**src/rtl/mmio_uart_tx.sv**
```systemverilog
// Memory-mapped UART transmitter: stores to TXDATA are queued in a small FIFO
// and sent as 8N1 frames on tx; STATUS and DROPCNT can be polled.
module mmio_uart_tx #(
   parameter logic [31:0] BASE_ADDR    = 32'h0000_FF00,
   parameter int          CLKS_PER_BIT = 16,
   parameter int          FIFO_DEPTH   = 8
) (
   input  logic        clk,
   input  logic        reset,
   input  logic        memwrite,
   input  logic [31:0] dataadr,
   input  logic [31:0] writedata,
   output logic        sel,
   output logic [31:0] readdata,
   output logic        tx,
   output logic        irq
);
   localparam int PW = $clog2(FIFO_DEPTH);
   localparam int CW = $clog2(FIFO_DEPTH + 1);
   localparam int BW = $clog2(CLKS_PER_BIT);
   localparam logic [BW-1:0] BAUD_LAST = BW'(CLKS_PER_BIT - 1);
   localparam logic [CW-1:0] DEPTH_C   = CW'(FIFO_DEPTH);

   typedef enum logic [1:0] {IDLE, START, DATA, STOP} state_t;

   state_t        state_reg, state_next;
   logic [BW-1:0] baud_reg, baud_next;
   logic [2:0]    bit_reg, bit_next;
   logic [7:0]    shift_reg, shift_next;
   logic          tx_reg, tx_next;
   logic          irq_reg, irq_next;
   logic [7:0]    fifo_mem [FIFO_DEPTH];
   logic [PW-1:0] wr_ptr_reg, wr_ptr_next, rd_ptr_reg, rd_ptr_next;
   logic [CW-1:0] count_reg, count_next;
   logic [7:0]    drop_reg, drop_next;
   logic [1:0]    offset;
   logic [3:0]    status_count;
   logic          push_req, clr_req, push, pop, full, empty, baud_end;
   logic          unused_bits;

   assign sel          = (dataadr[31:4] == BASE_ADDR[31:4]);
   assign offset       = dataadr[3:2];
   assign push_req     = memwrite && sel && (offset == 2'd0);
   assign clr_req      = memwrite && sel && (offset == 2'd2);
   assign full         = (count_reg == DEPTH_C);
   assign empty        = (count_reg == '0);
   assign baud_end     = (baud_reg == BAUD_LAST);
   assign status_count = 4'(count_reg);
   assign unused_bits  = &{1'b0, dataadr[1:0], writedata[31:8]};
   assign tx           = tx_reg;
   assign irq          = irq_reg;

   always_comb begin
      readdata = '0;
      if (sel) begin
         case (offset)
            2'd1:    readdata = {20'd0, status_count, 5'd0, empty, full, state_reg != IDLE};
            2'd2:    readdata = {24'd0, drop_reg};
            default: readdata = '0;
         endcase
      end
   end

   always_comb begin
      state_next = state_reg;
      baud_next  = baud_reg;
      bit_next   = bit_reg;
      shift_next = shift_reg;
      pop        = 1'b0;
      case (state_reg)
         IDLE: begin
            if (!empty) begin
               pop        = 1'b1;
               shift_next = fifo_mem[rd_ptr_reg];
               baud_next  = '0;
               state_next = START;
            end
         end
         START: begin
            if (baud_end) begin
               baud_next  = '0;
               bit_next   = '0;
               state_next = DATA;
            end else begin
               baud_next = baud_reg + BW'(1);
            end
         end
         DATA: begin
            if (baud_end) begin
               baud_next  = '0;
               shift_next = {1'b0, shift_reg[7:1]};
               if (bit_reg == 3'd7) state_next = STOP;
               else                 bit_next   = bit_reg + 3'd1;
            end else begin
               baud_next = baud_reg + BW'(1);
            end
         end
         STOP: begin
            if (baud_end) begin
               baud_next = '0;
               // Chain straight into the next start bit so frames are contiguous.
               if (!empty) begin
                  pop        = 1'b1;
                  shift_next = fifo_mem[rd_ptr_reg];
                  state_next = START;
               end else begin
                  state_next = IDLE;
               end
            end else begin
               baud_next = baud_reg + BW'(1);
            end
         end
         default: state_next = IDLE;
      endcase

      // A full FIFO still accepts a push when the head leaves in the same cycle.
      push        = push_req && (!full || pop);
      wr_ptr_next = push ? wr_ptr_reg + PW'(1) : wr_ptr_reg;
      rd_ptr_next = pop  ? rd_ptr_reg + PW'(1) : rd_ptr_reg;
      case ({push, pop})
         2'b10:   count_next = count_reg + CW'(1);
         2'b01:   count_next = count_reg - CW'(1);
         default: count_next = count_reg;
      endcase

      drop_next = drop_reg;
      if (clr_req)                                      drop_next = '0;
      else if (push_req && !push && drop_reg != 8'hFF) drop_next = drop_reg + 8'd1;

      tx_next = 1'b1;
      if (state_next == START)     tx_next = 1'b0;
      else if (state_next == DATA) tx_next = shift_next[0];
      irq_next = (count_next == '0) && (state_next == IDLE);
   end

   always_ff @(posedge clk) begin
      if (push) fifo_mem[wr_ptr_reg] <= writedata[7:0];
   end

   always_ff @(posedge clk or negedge reset) begin
      if (!reset) begin
         state_reg  <= IDLE;
         baud_reg   <= '0;
         bit_reg    <= '0;
         shift_reg  <= '0;
         tx_reg     <= 1'b1;
         irq_reg    <= 1'b1;
         wr_ptr_reg <= '0;
         rd_ptr_reg <= '0;
         count_reg  <= '0;
         drop_reg   <= '0;
      end else begin
         state_reg  <= state_next;
         baud_reg   <= baud_next;
         bit_reg    <= bit_next;
         shift_reg  <= shift_next;
         tx_reg     <= tx_next;
         irq_reg    <= irq_next;
         wr_ptr_reg <= wr_ptr_next;
         rd_ptr_reg <= rd_ptr_next;
         count_reg  <= count_next;
         drop_reg   <= drop_next;
      end
   end
endmodule

```
**config.mk**
```make
export PLATFORM = ihp-sg13g2
export DESIGN_NAME = mmio_uart_tx
export DESIGN_NICKNAME = d
export VERILOG_FILES = /design/src/rtl/mmio_uart_tx.sv
export SDC_FILE = /design/constraint.sdc
export NUM_CORES = 1
export LEC_CHECK = 0
export CORE_ASPECT_RATIO = 1.75
export CORE_UTILIZATION = 50
export CTS_BUF_LIST = sg13g2_buf_8
export DETAILED_ROUTE_END_ITERATION = 8
export DONT_BUFFER_PORTS = 1
export PLACE_DENSITY = 0.67
export SLEW_MARGIN = 20
export SYNTH_ARGS = -nofsm -noshare
export SYNTH_HDL_FRONTEND = slang
export SYNTH_SLANG_ARGS = --single-unit
```
**constraint.sdc**
```tcl
create_clock -name clk -period 2.8 [get_ports clk]
set_input_delay 0.28 -clock clk [delete_from_list [all_inputs] [get_ports clk]]
set_output_delay 0.28 -clock clk [all_outputs]
set_load 0.05 [all_outputs]
```
== After elaboration in Yosys (flattened, before gate mapping) ==
Memory sizes are Yosys's and may differ from the RTL's.
Index checks and enable logic that the tools add are counted.

* Eq/ne operators: 19
* Muxes and demuxes: 30
* Add/subtract/negate cells: 7
* Reduce and logical (&&, ||, !) cells: 22

{| class="wikitable"
|+ Operator list
! operator !! count
|-
| two-way mux 8 bit || 5
|-
| two-way mux 32 bit || 1
|-
| equality test 28 x 12 -> 1 bit (second input constant) || 1
|-
| one-hot mux 12 bit (2 select lines) || 1
|-
| one-hot mux 8 bit (3 select lines) || 1
|-
| one-hot mux 4 bit (2 select lines) || 2
|-
| equality test 2 bit (second input constant) || 5
|-
| two-way mux 2 bit || 5
|-
| != test 2 bit (second input constant) || 5
|-
| adder 3 x 1 -> 3 bit (second input constant) || 3
|-
| two-way mux 3 bit || 3
|-
| adder 4 x 1 -> 4 bit (second input constant) || 2
|-
| adder 8 x 1 -> 8 bit (second input constant) || 1
|-
| equality test 2 x 1 -> 1 bit (second input constant) || 4
|-
| equality test 4 bit (second input constant) || 2
|-
| logical NOT 4 bit || 2
|-
| two-way mux 4 bit || 2
|-
| != test 8 bit (second input constant) || 1
|-
| one-hot mux 2 bit (4 select lines) || 1
|-
| logical AND 1 bit || 7
|-
| two-way mux 1 bit || 7
|-
| logical NOT 2 bit || 3
|-
| one-hot mux 3 bit (2 select lines) || 1
|-
| nonzero test 2 bit || 3
|-
| 9 further kinds || 10
|}

* Word-level logic and storage cells: 90
* Register bits: 37
* Memories kept: 1
* Bits of input ports: 67
* Bits in writable memories: 64
* Output and inout port bits: 35

{| class="wikitable"
|+ Memory list
! memory !! words !! bits a word !! read ports !! clocked after memory_dff !! wr ports !! line !! source
|-
| fifo_mem || 8 || 8 || 1 || 0 || 1 || 32 || <nowiki>logic [7:0] fifo_mem [FIFO_DEPTH];</nowiki>
|}

== Depth between registers and ports, before layout ==
Gate-level depths: netlist of run 1.

* Depth in word-level cells: 11
* Gate-level depth with buffers: 9

== Worst setup path before layout of run 1 ==
Ideal clock, no wire load.

* Path kind: input -> output
* Start point: input dataadr[13]
* End point: output readdata[3]
* Stages on the path: 9
* Buffers on the path: 3
* Path slack: 1.135 ns
* Data arrival time: 1.385 ns
* Cell sequence: and4_1 > nand4_1 > buf_4 > or2_1 > buf_2 > inv_2 > and2_1 > buf_1 > and2_1

* Cells in the longest elaborated chain, start to end: 2

{| class="wikitable"
|+ Ends and longest elaborated chain
! item !! line !! source
|-
| from (decl) || 11 || <nowiki>input logic [31:0] dataadr,</nowiki>
|-
| equality test 28 x 12 -> 1 bit || 41 || <nowiki>assign sel = (dataadr[31:4] == BASE_ADDR[31:4]);</nowiki>
|-
| via sel || 13 || <nowiki>output logic sel,</nowiki>
|-
| two-way mux 32 bit || 55 || <nowiki>if (sel) begin</nowiki>
|-
| to (decl) || 14 || <nowiki>output logic [31:0] readdata,</nowiki>
|}

The timed path passes the listed nets, and every way through them passes these cells.

== Worst setup path in the final report of run 1 ==
* Start point: input dataadr[13]
* End point: output readdata[4]

Same word-level chain as after synthesis.

==> results.toml, run 1 <==
[worst_setup_path]
required_ns = 2.52
r2r_cells = 8
crit_path_start_kind = "input port"
cp-end-kind = "primary output"
reg2reg_from = "state_reg[0]"
reg2reg_to = "fifo_mem[5][5]"
startpoint = "dataadr[13]"
arrival_ns = 1.75
crit_type = "in2out"
cp_max_fo = 7
r2r_slack_ns = 1.10

[yosys]
synth-xor-area-share_pct = 1.73
synth-seq-cells = 101
synth.distinct_cells = 38
synth.yosys.seq_area_share_pct = 49.2
syn-cell-area_um2 = 10100
synth-simple-area-share_pct = 18.6
syn-mean-instance-area_um2 = 19.6
synthCells = 514
yosys.area.top_type = "dfrbpq_1"
synth_top_area_share_pct = 49.2
synth_compound_area_share_pct = 4.22
synthTopCellsByArea = "dfrbpq_1, mux2_1, mux4_1"
ys_warn_count = 1
synth_mux_area_share_pct = 19.2
synth_comb_area_leader = "multiplexers"

[timing]
rsz0062_at_grt = "no"
slew_headroom_pct = 79.4
hold_violations = 0
fin_tns_setup_ns = 0
max_freq_mhz = 493
fanout_violations = 1
finalSetupViolCount = 0
fin_worst_skew_ns = 0.00926
slew_viol_final = 0
period_share_pct = 72.5
period_needed_ns = 2.03
worstMarginPinSlew_ns = 0.516

[floorplan]
die_h_um = 223
num_rows = 49
dieArea_um2 = 31700
initial_core_util_pct = 50.9
n_tap_cell = 0
core_region_area_um2 = 19700
die_w_um = 142
ios = 102

[global_routing]
use_metal3_pct = 9.74
busiest_layer = "Metal2"
grt_pass1_wl_mm = 26.1
antenna_found_initial = 0
grt-ovfl-total = 0
grt_max_degree = 38
first_global_vias = 3889
use_metal2_pct = 20.7
grt_usage_pct = 7.37
metal4_usage_pct = 0.290

[clocking]
numClockSinks = 101
clk_pin_slew_ns = 0.03
tritoncts = "built"
cts_root_buf = "buf_8"
ctsHoldBuffers = 0
postCtsSetupBuffers = 0
cts_buffer_depth = 2
post_cts_resized = 0
cts_made_buffers = 17
insertion_delay_ns = 0.23
cts-htree-levels = 4

[route]
via_per_inst = 6.43
vias = 3740
drt_wl_total_mm = 16.6
postRouteAntennaNets = 0
drt_first_pass_iters = 4
drc = 0
routedWlPerCell_um = 28.5
drtIter0Drc = 198

[pwr]
power.leakage_nw = 619
powerDensity_nw_per_um2 = 261
vdd_drop_max_uv = 2360

[status]
outcome = "finished with violations"
violations = "max-fanout violations"

[layout]
diodes = 0
final_common_cell = "dfrbpq_1"
nFillCells = 1044
final_core_util_pct = 54.2
seq_area_um2 = 4950
layout_common_cells = "dfrbpq_1, mux2_1, tiehi"
multiInputGateArea_um2 = 4410
fin_nets = 640
largest_reg_flops = 64
drive_above_1_share_pct = 5.84
area_growth_pct = 6.35

[placement]
io_buffers = 0
gp_congestion = 0.451
dp_hpwl_mm = 12.5

[hold_path]
hold_end = "drop_reg[7]"
hp-start = "dataadr[3]"
whs_path_depth = 1
hold_path_class = "in2reg"

[job]
cap_violations = 0
==> worst max path at each step <==
| stage | to | slack [ns] |
|---|---|---|
| floorplan | readdata[3] | 1.13 |
| global placement | readdata[6] | 0.82 |
| detailed placement | readdata[4] | 0.77 |
| CTS | readdata[4] | 0.76 |
| global route | readdata[4] | 0.64 |
| finish | readdata[4] | 0.77 |
==> cells in the mapped netlist, drive strengths merged <==
| cell | number |
|---|---|
| dfrbpq | 101 |
| inv | 9 |
| tiehi | 1 |
| and3 | 6 |
| nand3 | 28 |
| tielo | 1 |
| o21ai | 12 |
| nor3 | 12 |
| a21oi | 9 |
| xnor2 | 8 |
| nand3b | 3 |
| or2 | 5 |
| nand4 | 15 |
| a221oi | 1 |
| mux2 | 73 |
| or4 | 2 |
| and2 | 12 |
| nor2 | 19 |
| nand2b | 24 |
| nor4 | 14 |
| nand2 | 33 |
| a22oi | 11 |
| and4 | 8 |
| mux4 | 16 |
| xor2 | 4 |
| nor2b | 8 |
| buf | 72 |
| a21o | 7 |
==> layout make-up <==
cell class | count | area share, %
Timing Repair Buffer | 30 | 2.04
Tie cell | 84 | 5.70
Inverter | 9 | 0.475
Clock inverter | 11 | 0.560
Clock buffer | 17 | 3.75
Sequential cell | 101 | 46.3
Multi-Input combinational cell | 330 | 41.2
==> through the flow <==
step	hold WS, ns	setup slack (ns)	instance area [um2]	std cells	power, mW
final	0.138	0.771	10700	582	2.79
after global routing	0.135	0.637	10700	582	2.86
after CTS	0.132	0.764	10700	582	2.81
after detailed placement	0.283	0.766	10200	554	2.00
after global placement	0.278	0.819	10200	554	2.00
after floorplan	0.265	1.13	10700	596	2.01
==> cell families after synthesis <==
family | after synthesis
AOI/OAI and AO/OA | 40
and+or+nand+nor | 189
buffers and inverters | 81
muxes | 89
xor gates and xnor gates | 12
other | 2
DFF | 101
==> per-layer routing <==
| layer | share of wire [%] | up-vias | routed length, um |
|---|---|---|---|
| Metal1 | - | 1936 | - |
| Metal2 | 60 | 1731 | 9900 |
| Metal3 | 38 | 73 | 6300 |
| Metal4 | 2.3 | 0 | 375 |
| Metal5 | 0 | - | 0 |
==> worst max-delay path, cell delays in order <==
cell     delay (ns)
and4_1         0.14
nand4_1        0.44
or2_1          0.29
inv_2          0.17
and2_1         0.17
and2_1         0.25
==> where the power goes <==
group          switching [mW]  internal [mW]  total [mW]
clock network           0.359          0.454       0.814
logic                  0.0419        0.00488      0.0468
registers       0.00000000297           1.93        1.93
Power figures use the tool's default switching activity.
==> inputs of run 2 (changes only) <==
--- a/config.mk
+++ b/config.mk
@@ -10,7 +10,7 @@
 export CTS_BUF_LIST = sg13g2_buf_8
 export DETAILED_ROUTE_END_ITERATION = 8
 export DONT_BUFFER_PORTS = 1
-export PLACE_DENSITY = 0.67
+export PLACE_DENSITY = 0.7
 export SLEW_MARGIN = 20
 export SYNTH_ARGS = -nofsm -noshare
 export SYNTH_HDL_FRONTEND = slang
==> constraint.sdc (replaced) <==
create_clock -name clk -period 1.7 [get_ports clk]
set_input_delay 0.17 -clock clk [delete_from_list [all_inputs] [get_ports clk]]
set_output_delay 0.17 -clock clk [all_outputs]
set_load 0.05 [all_outputs]
==> results.toml, run 2 (synthesis gave the netlist of run 1 again) <==
[status]
outcome = "finished with violations"
violations = "max-fanout violations"

[floorplan]
core_region_area_um2 = 19700
num_rows = 49
die_w_um = 142
n_tap_cell = 0
die_h_um = 223
dieArea_um2 = 31700
ios = 102
initial_core_util_pct = 50.9

[route]
routedWlPerCell_um = 28.1
dr_wl_metal4_um = 491
wl_metal2_mm = 10.2
drt_wl_total_mm = 16.8
drt_first_pass_iters = 4
wl_metal3_mm = 6.11
via_per_inst = 6.31
drc = 0
top_layer = "Metal4"
drtIter0Drc = 282
vias = 3766
postRouteAntennaNets = 0

[placement]
io_buffers = 0
dp_hpwl_mm = 12.9
dp.cells = 569
gp_congestion = 0.445

[timing]
max_freq_mhz = 636
worstMarginPinSlew_ns = 0.378
period_share_pct = 92.4
slew_headroom_pct = 84.9
rsz0062_at_grt = "no"
finalSetupViolCount = 0
period_needed_ns = 1.57
fanout_violations = 1
slew_viol_final = 0
fin_worst_skew_ns = 0.00814
hold_violations = 0
fin_tns_setup_ns = 0

[clocking]
cts_root_buf = "buf_8"
clk_pin_slew_ns = 0.03
ctsHoldBuffers = 0
tritoncts = "built"
cts-htree-levels = 4
post_cts_resized = 0
insertion_delay_ns = 0.24
cts_made_buffers = 17
cts_buffer_depth = 2
numClockSinks = 101
postCtsSetupBuffers = 0

[layout]
final_common_cell = "dfrbpq_1"
seq_area_um2 = 4950
area_growth_pct = 8.41
largest_reg_flops = 64
drive_above_1_share_pct = 8.04
multiInputGateArea_um2 = 4410
fin_nets = 655
diodes = 0
layout_common_cells = "dfrbpq_1, mux2_1, tiehi"
nFillCells = 1047
final_cell_count_no_fill = 597

[worst_setup_path]
crit_path_start_kind = "flop"
cp-end-kind = "flop"
arrival_ns = 1.69
crit_type = "reg2reg"
required_ns = 1.82
cp_max_fo = 8

[hold_path]
hold_path_class = "in2reg"

[job]
cap_violations = 0

[global_routing]
grt_usage_pct = 7.36
grt_pass1_wl_mm = 26.1
antenna_found_initial = 0
grt_max_degree = 38
grt-ovfl-total = 0
first_global_vias = 3814

[pwr]
powerDensity_nw_per_um2 = 422
vdd_drop_max_uv = 4280
power.leakage_nw = 608
[run 2: worst max-delay path: stages (launching register included)]
cell	delay [ns]
dfrbpq_1	0.24
and4_2	0.24
a21oi_2	0.11
a21oi_2	0.17
buf_1	0.15
nand4_1	0.15
buf_2	0.20
mux2_1	0.17
[run 2: stage by stage]
stage / power, mW / area (um2) / hold slack, ns / setup slack [ns] / util, %
floorplan: 3.31 / 10700 / 0.265 / 0.255 / -
global placement: 3.29 / 10400 / 0.268 / 0.160 / 52.9
detailed placement: 3.29 / 10400 / 0.268 / 0.112 / 52.9
CTS: 4.62 / 10900 / 0.0222 / 0.0944 / 55.2
global route: 4.71 / 10900 / 0.0231 / 0.00252 / 55.2
finish: 4.60 / 10900 / 0.0246 / 0.129 / 55.2
[run 2: report_power, final]
part	total (mW)	internal, mW	switching, mW
combinational	0.0771	0.00804	0.0690
sequential	3.19	3.19	0.00000000520
clock	1.34	0.748	0.591
[run 2: area by class of cell]
cell class | instances | share of cell area (%)
repair buffers | 45 | 3.89
tie cells | 84 | 5.59
inverters | 9 | 0.466
clock buffers | 17 | 3.68
multi-input cells | 330 | 40.4
flip-flops and latches | 101 | 45.4
clock inverters | 11 | 0.549
[run 2: path summary, 6_finish.rpt]
path,slack (ns),endpoint,cells after the start,startpoint
worst max register to register,0.13,fifo_mem[3][6],7,baud_reg[0]
worst max-delay path,0.13,fifo_mem[3][6],7,baud_reg[0]
worst min-delay path,0.02,drop_reg[7],1,dataadr[3]
max in group asynchronous,1.62,rd_ptr_reg[2],0,reset
worst min register to register,0.30,shift_reg[7],2,shift_reg[7]
min in group asynchronous,0.04,drop_reg[4],0,reset
[run 2: layer usage]
layer	global-route usage, %	vias to the layer above
Metal1	-	1958
Metal2	21.0	1728
Metal3	9.48	80
Metal4	0.188	0
Metal5	0	-
==> inputs of run 3 (changes only) <==
--- a/config.mk
+++ b/config.mk
@@ -10,7 +10,7 @@
 export CTS_BUF_LIST = sg13g2_buf_8
 export DETAILED_ROUTE_END_ITERATION = 8
 export DONT_BUFFER_PORTS = 1
-export PLACE_DENSITY = 0.7
+export PLACE_DENSITY_LB_ADDON = 0.05
 export SLEW_MARGIN = 20
 export SYNTH_ARGS = -nofsm -noshare
 export SYNTH_HDL_FRONTEND = slang
==> results.toml, run 3 (synthesis gave the netlist of run 1 again) <==
[clocking]
cts_made_buffers = 17
cts_root_buf = "buf_8"
insertion_delay_ns = 0.23
cts-htree-levels = 4
clk_pin_slew_ns = 0.03
cts_buffer_depth = 2
numClockSinks = 101
postCtsSetupBuffers = 0
tritoncts = "built"
post_cts_resized = 0
ctsHoldBuffers = 0

[placement]
io_buffers = 0
gp_congestion = 0.452
dp.cells = 570
dp_hpwl_mm = 13.2

[timing]
period_share_pct = 89.3
slew_headroom_pct = 84.8
finalSetupViolCount = 0
max_freq_mhz = 658
fin_tns_setup_ns = 0
slew_viol_final = 0
rsz0062_at_grt = "no"
worstMarginPinSlew_ns = 0.380
holdWs_ns = 0.0219
fin_worst_skew_ns = 0.00364
fanout_violations = 1
hold_violations = 0
period_needed_ns = 1.52

[route]
vias = 3819
drt_wl_total_mm = 17.5
dr_wl_metal4_um = 335
postRouteAntennaNets = 0
routedWlPerCell_um = 29.3
wl_metal2_mm = 10.7
drt_first_pass_iters = 4
wl_metal3_mm = 6.55
drtIter0Drc = 255
drc = 0
via_per_inst = 6.39

[layout]
final_cell_count_no_fill = 598
drive_above_1_share_pct = 8.36
area_growth_pct = 8.66
largest_reg_flops = 64
final_common_cell = "dfrbpq_1"
fin_nets = 656
nFillCells = 1045
layout_common_cells = "dfrbpq_1, mux2_1, tiehi"
diodes = 0

[worst_setup_path]
cp-end-kind = "flop"
required_ns = 1.82
cp_max_fo = 8
crit_path_start_kind = "flop"
arrival_ns = 1.63
r2r_cells = 7
crit_type = "reg2reg"

[pwr]
finalPower_mw = 4.62
vdd_drop_max_uv = 5030
powerDensity_nw_per_um2 = 423
power.leakage_nw = 607

[global_routing]
antenna_found_initial = 0
grt-ovfl-total = 0
grt_usage_pct = 7.81
first_global_vias = 3935
grt_pass1_wl_mm = 27.3
grt_max_degree = 38

[floorplan]
dieArea_um2 = 31700
die_h_um = 223
core_region_area_um2 = 19700
n_tap_cell = 0
die_w_um = 142
initial_core_util_pct = 50.9
num_rows = 49
ios = 102

[status]
violations = "max-fanout violations"
outcome = "finished with violations"

[hold_path]
whs_path_depth = 1
hold_path_class = "in2reg"

[job]
cap_violations = 0
-- run 3: path summary, 6_finish.rpt --
check,end,slack (ns),startpoint
worst max-delay path,fifo_mem[3][5],0.18,baud_reg[0]
worst min-delay path,drop_reg[7],0.02,dataadr[3]
worst max register to register,fifo_mem[3][5],0.18,baud_reg[0]
worst min register to register,drop_reg[7],0.30,drop_reg[7]
max in group asynchronous,shift_reg[3],1.62,reset
min in group asynchronous,wr_ptr_reg[2],0.03,reset
-- run 3: power by group --
group          switching (mW)  internal [mW]  total (mW)
combinational          0.0684        0.00836      0.0768
clock                   0.608          0.749        1.36
sequential      0.00000000446           3.19        3.19
-- run 3: critical path, stage by stage (launching register included) --
cell	delay, ns
dfrbpq_1	0.24
and4_2	0.24
a21oi_2	0.10
a21oi_2	0.16
buf_1	0.14
nand4_1	0.13
buf_2	0.21
mux2_1	0.17
-- run 3: layout make-up --
| type | instances | area (um2) | area share (%) |
|---|---|---|---|
| flip-flops and latches | 101 | 4950 | 45.3 |
| multi-input cells | 330 | 4410 | 40.3 |
| tie cells | 84 | 610 | 5.58 |
| repair buffers | 46 | 450 | 4.12 |
| clock inverters | 11 | 59.9 | 0.548 |
| clock buffers | 17 | 401 | 3.67 |
| inverters | 9 | 50.8 | 0.465 |
-- run 3: per-stage QoR --
step           area [um2]  utilization (%)  setup slack [ns]
6_report            10900             55.4             0.181
5_1_grt             10900             55.4            0.0625
4_1_cts             10900             55.4             0.157
3_5_place_dp        10500             53.0             0.107
3_3_place_gp        10500             53.0             0.149
2_1_floorplan       10700                -             0.255
-- run 3: layer usage --
layer	track usage [%]	up-vias	share of wire, %
Metal1	-	1968	-
Metal4	0.0724	0	1.9
Metal5	0	-	0
Metal2	22.2	1783	61
Metal3	10.2	68	37
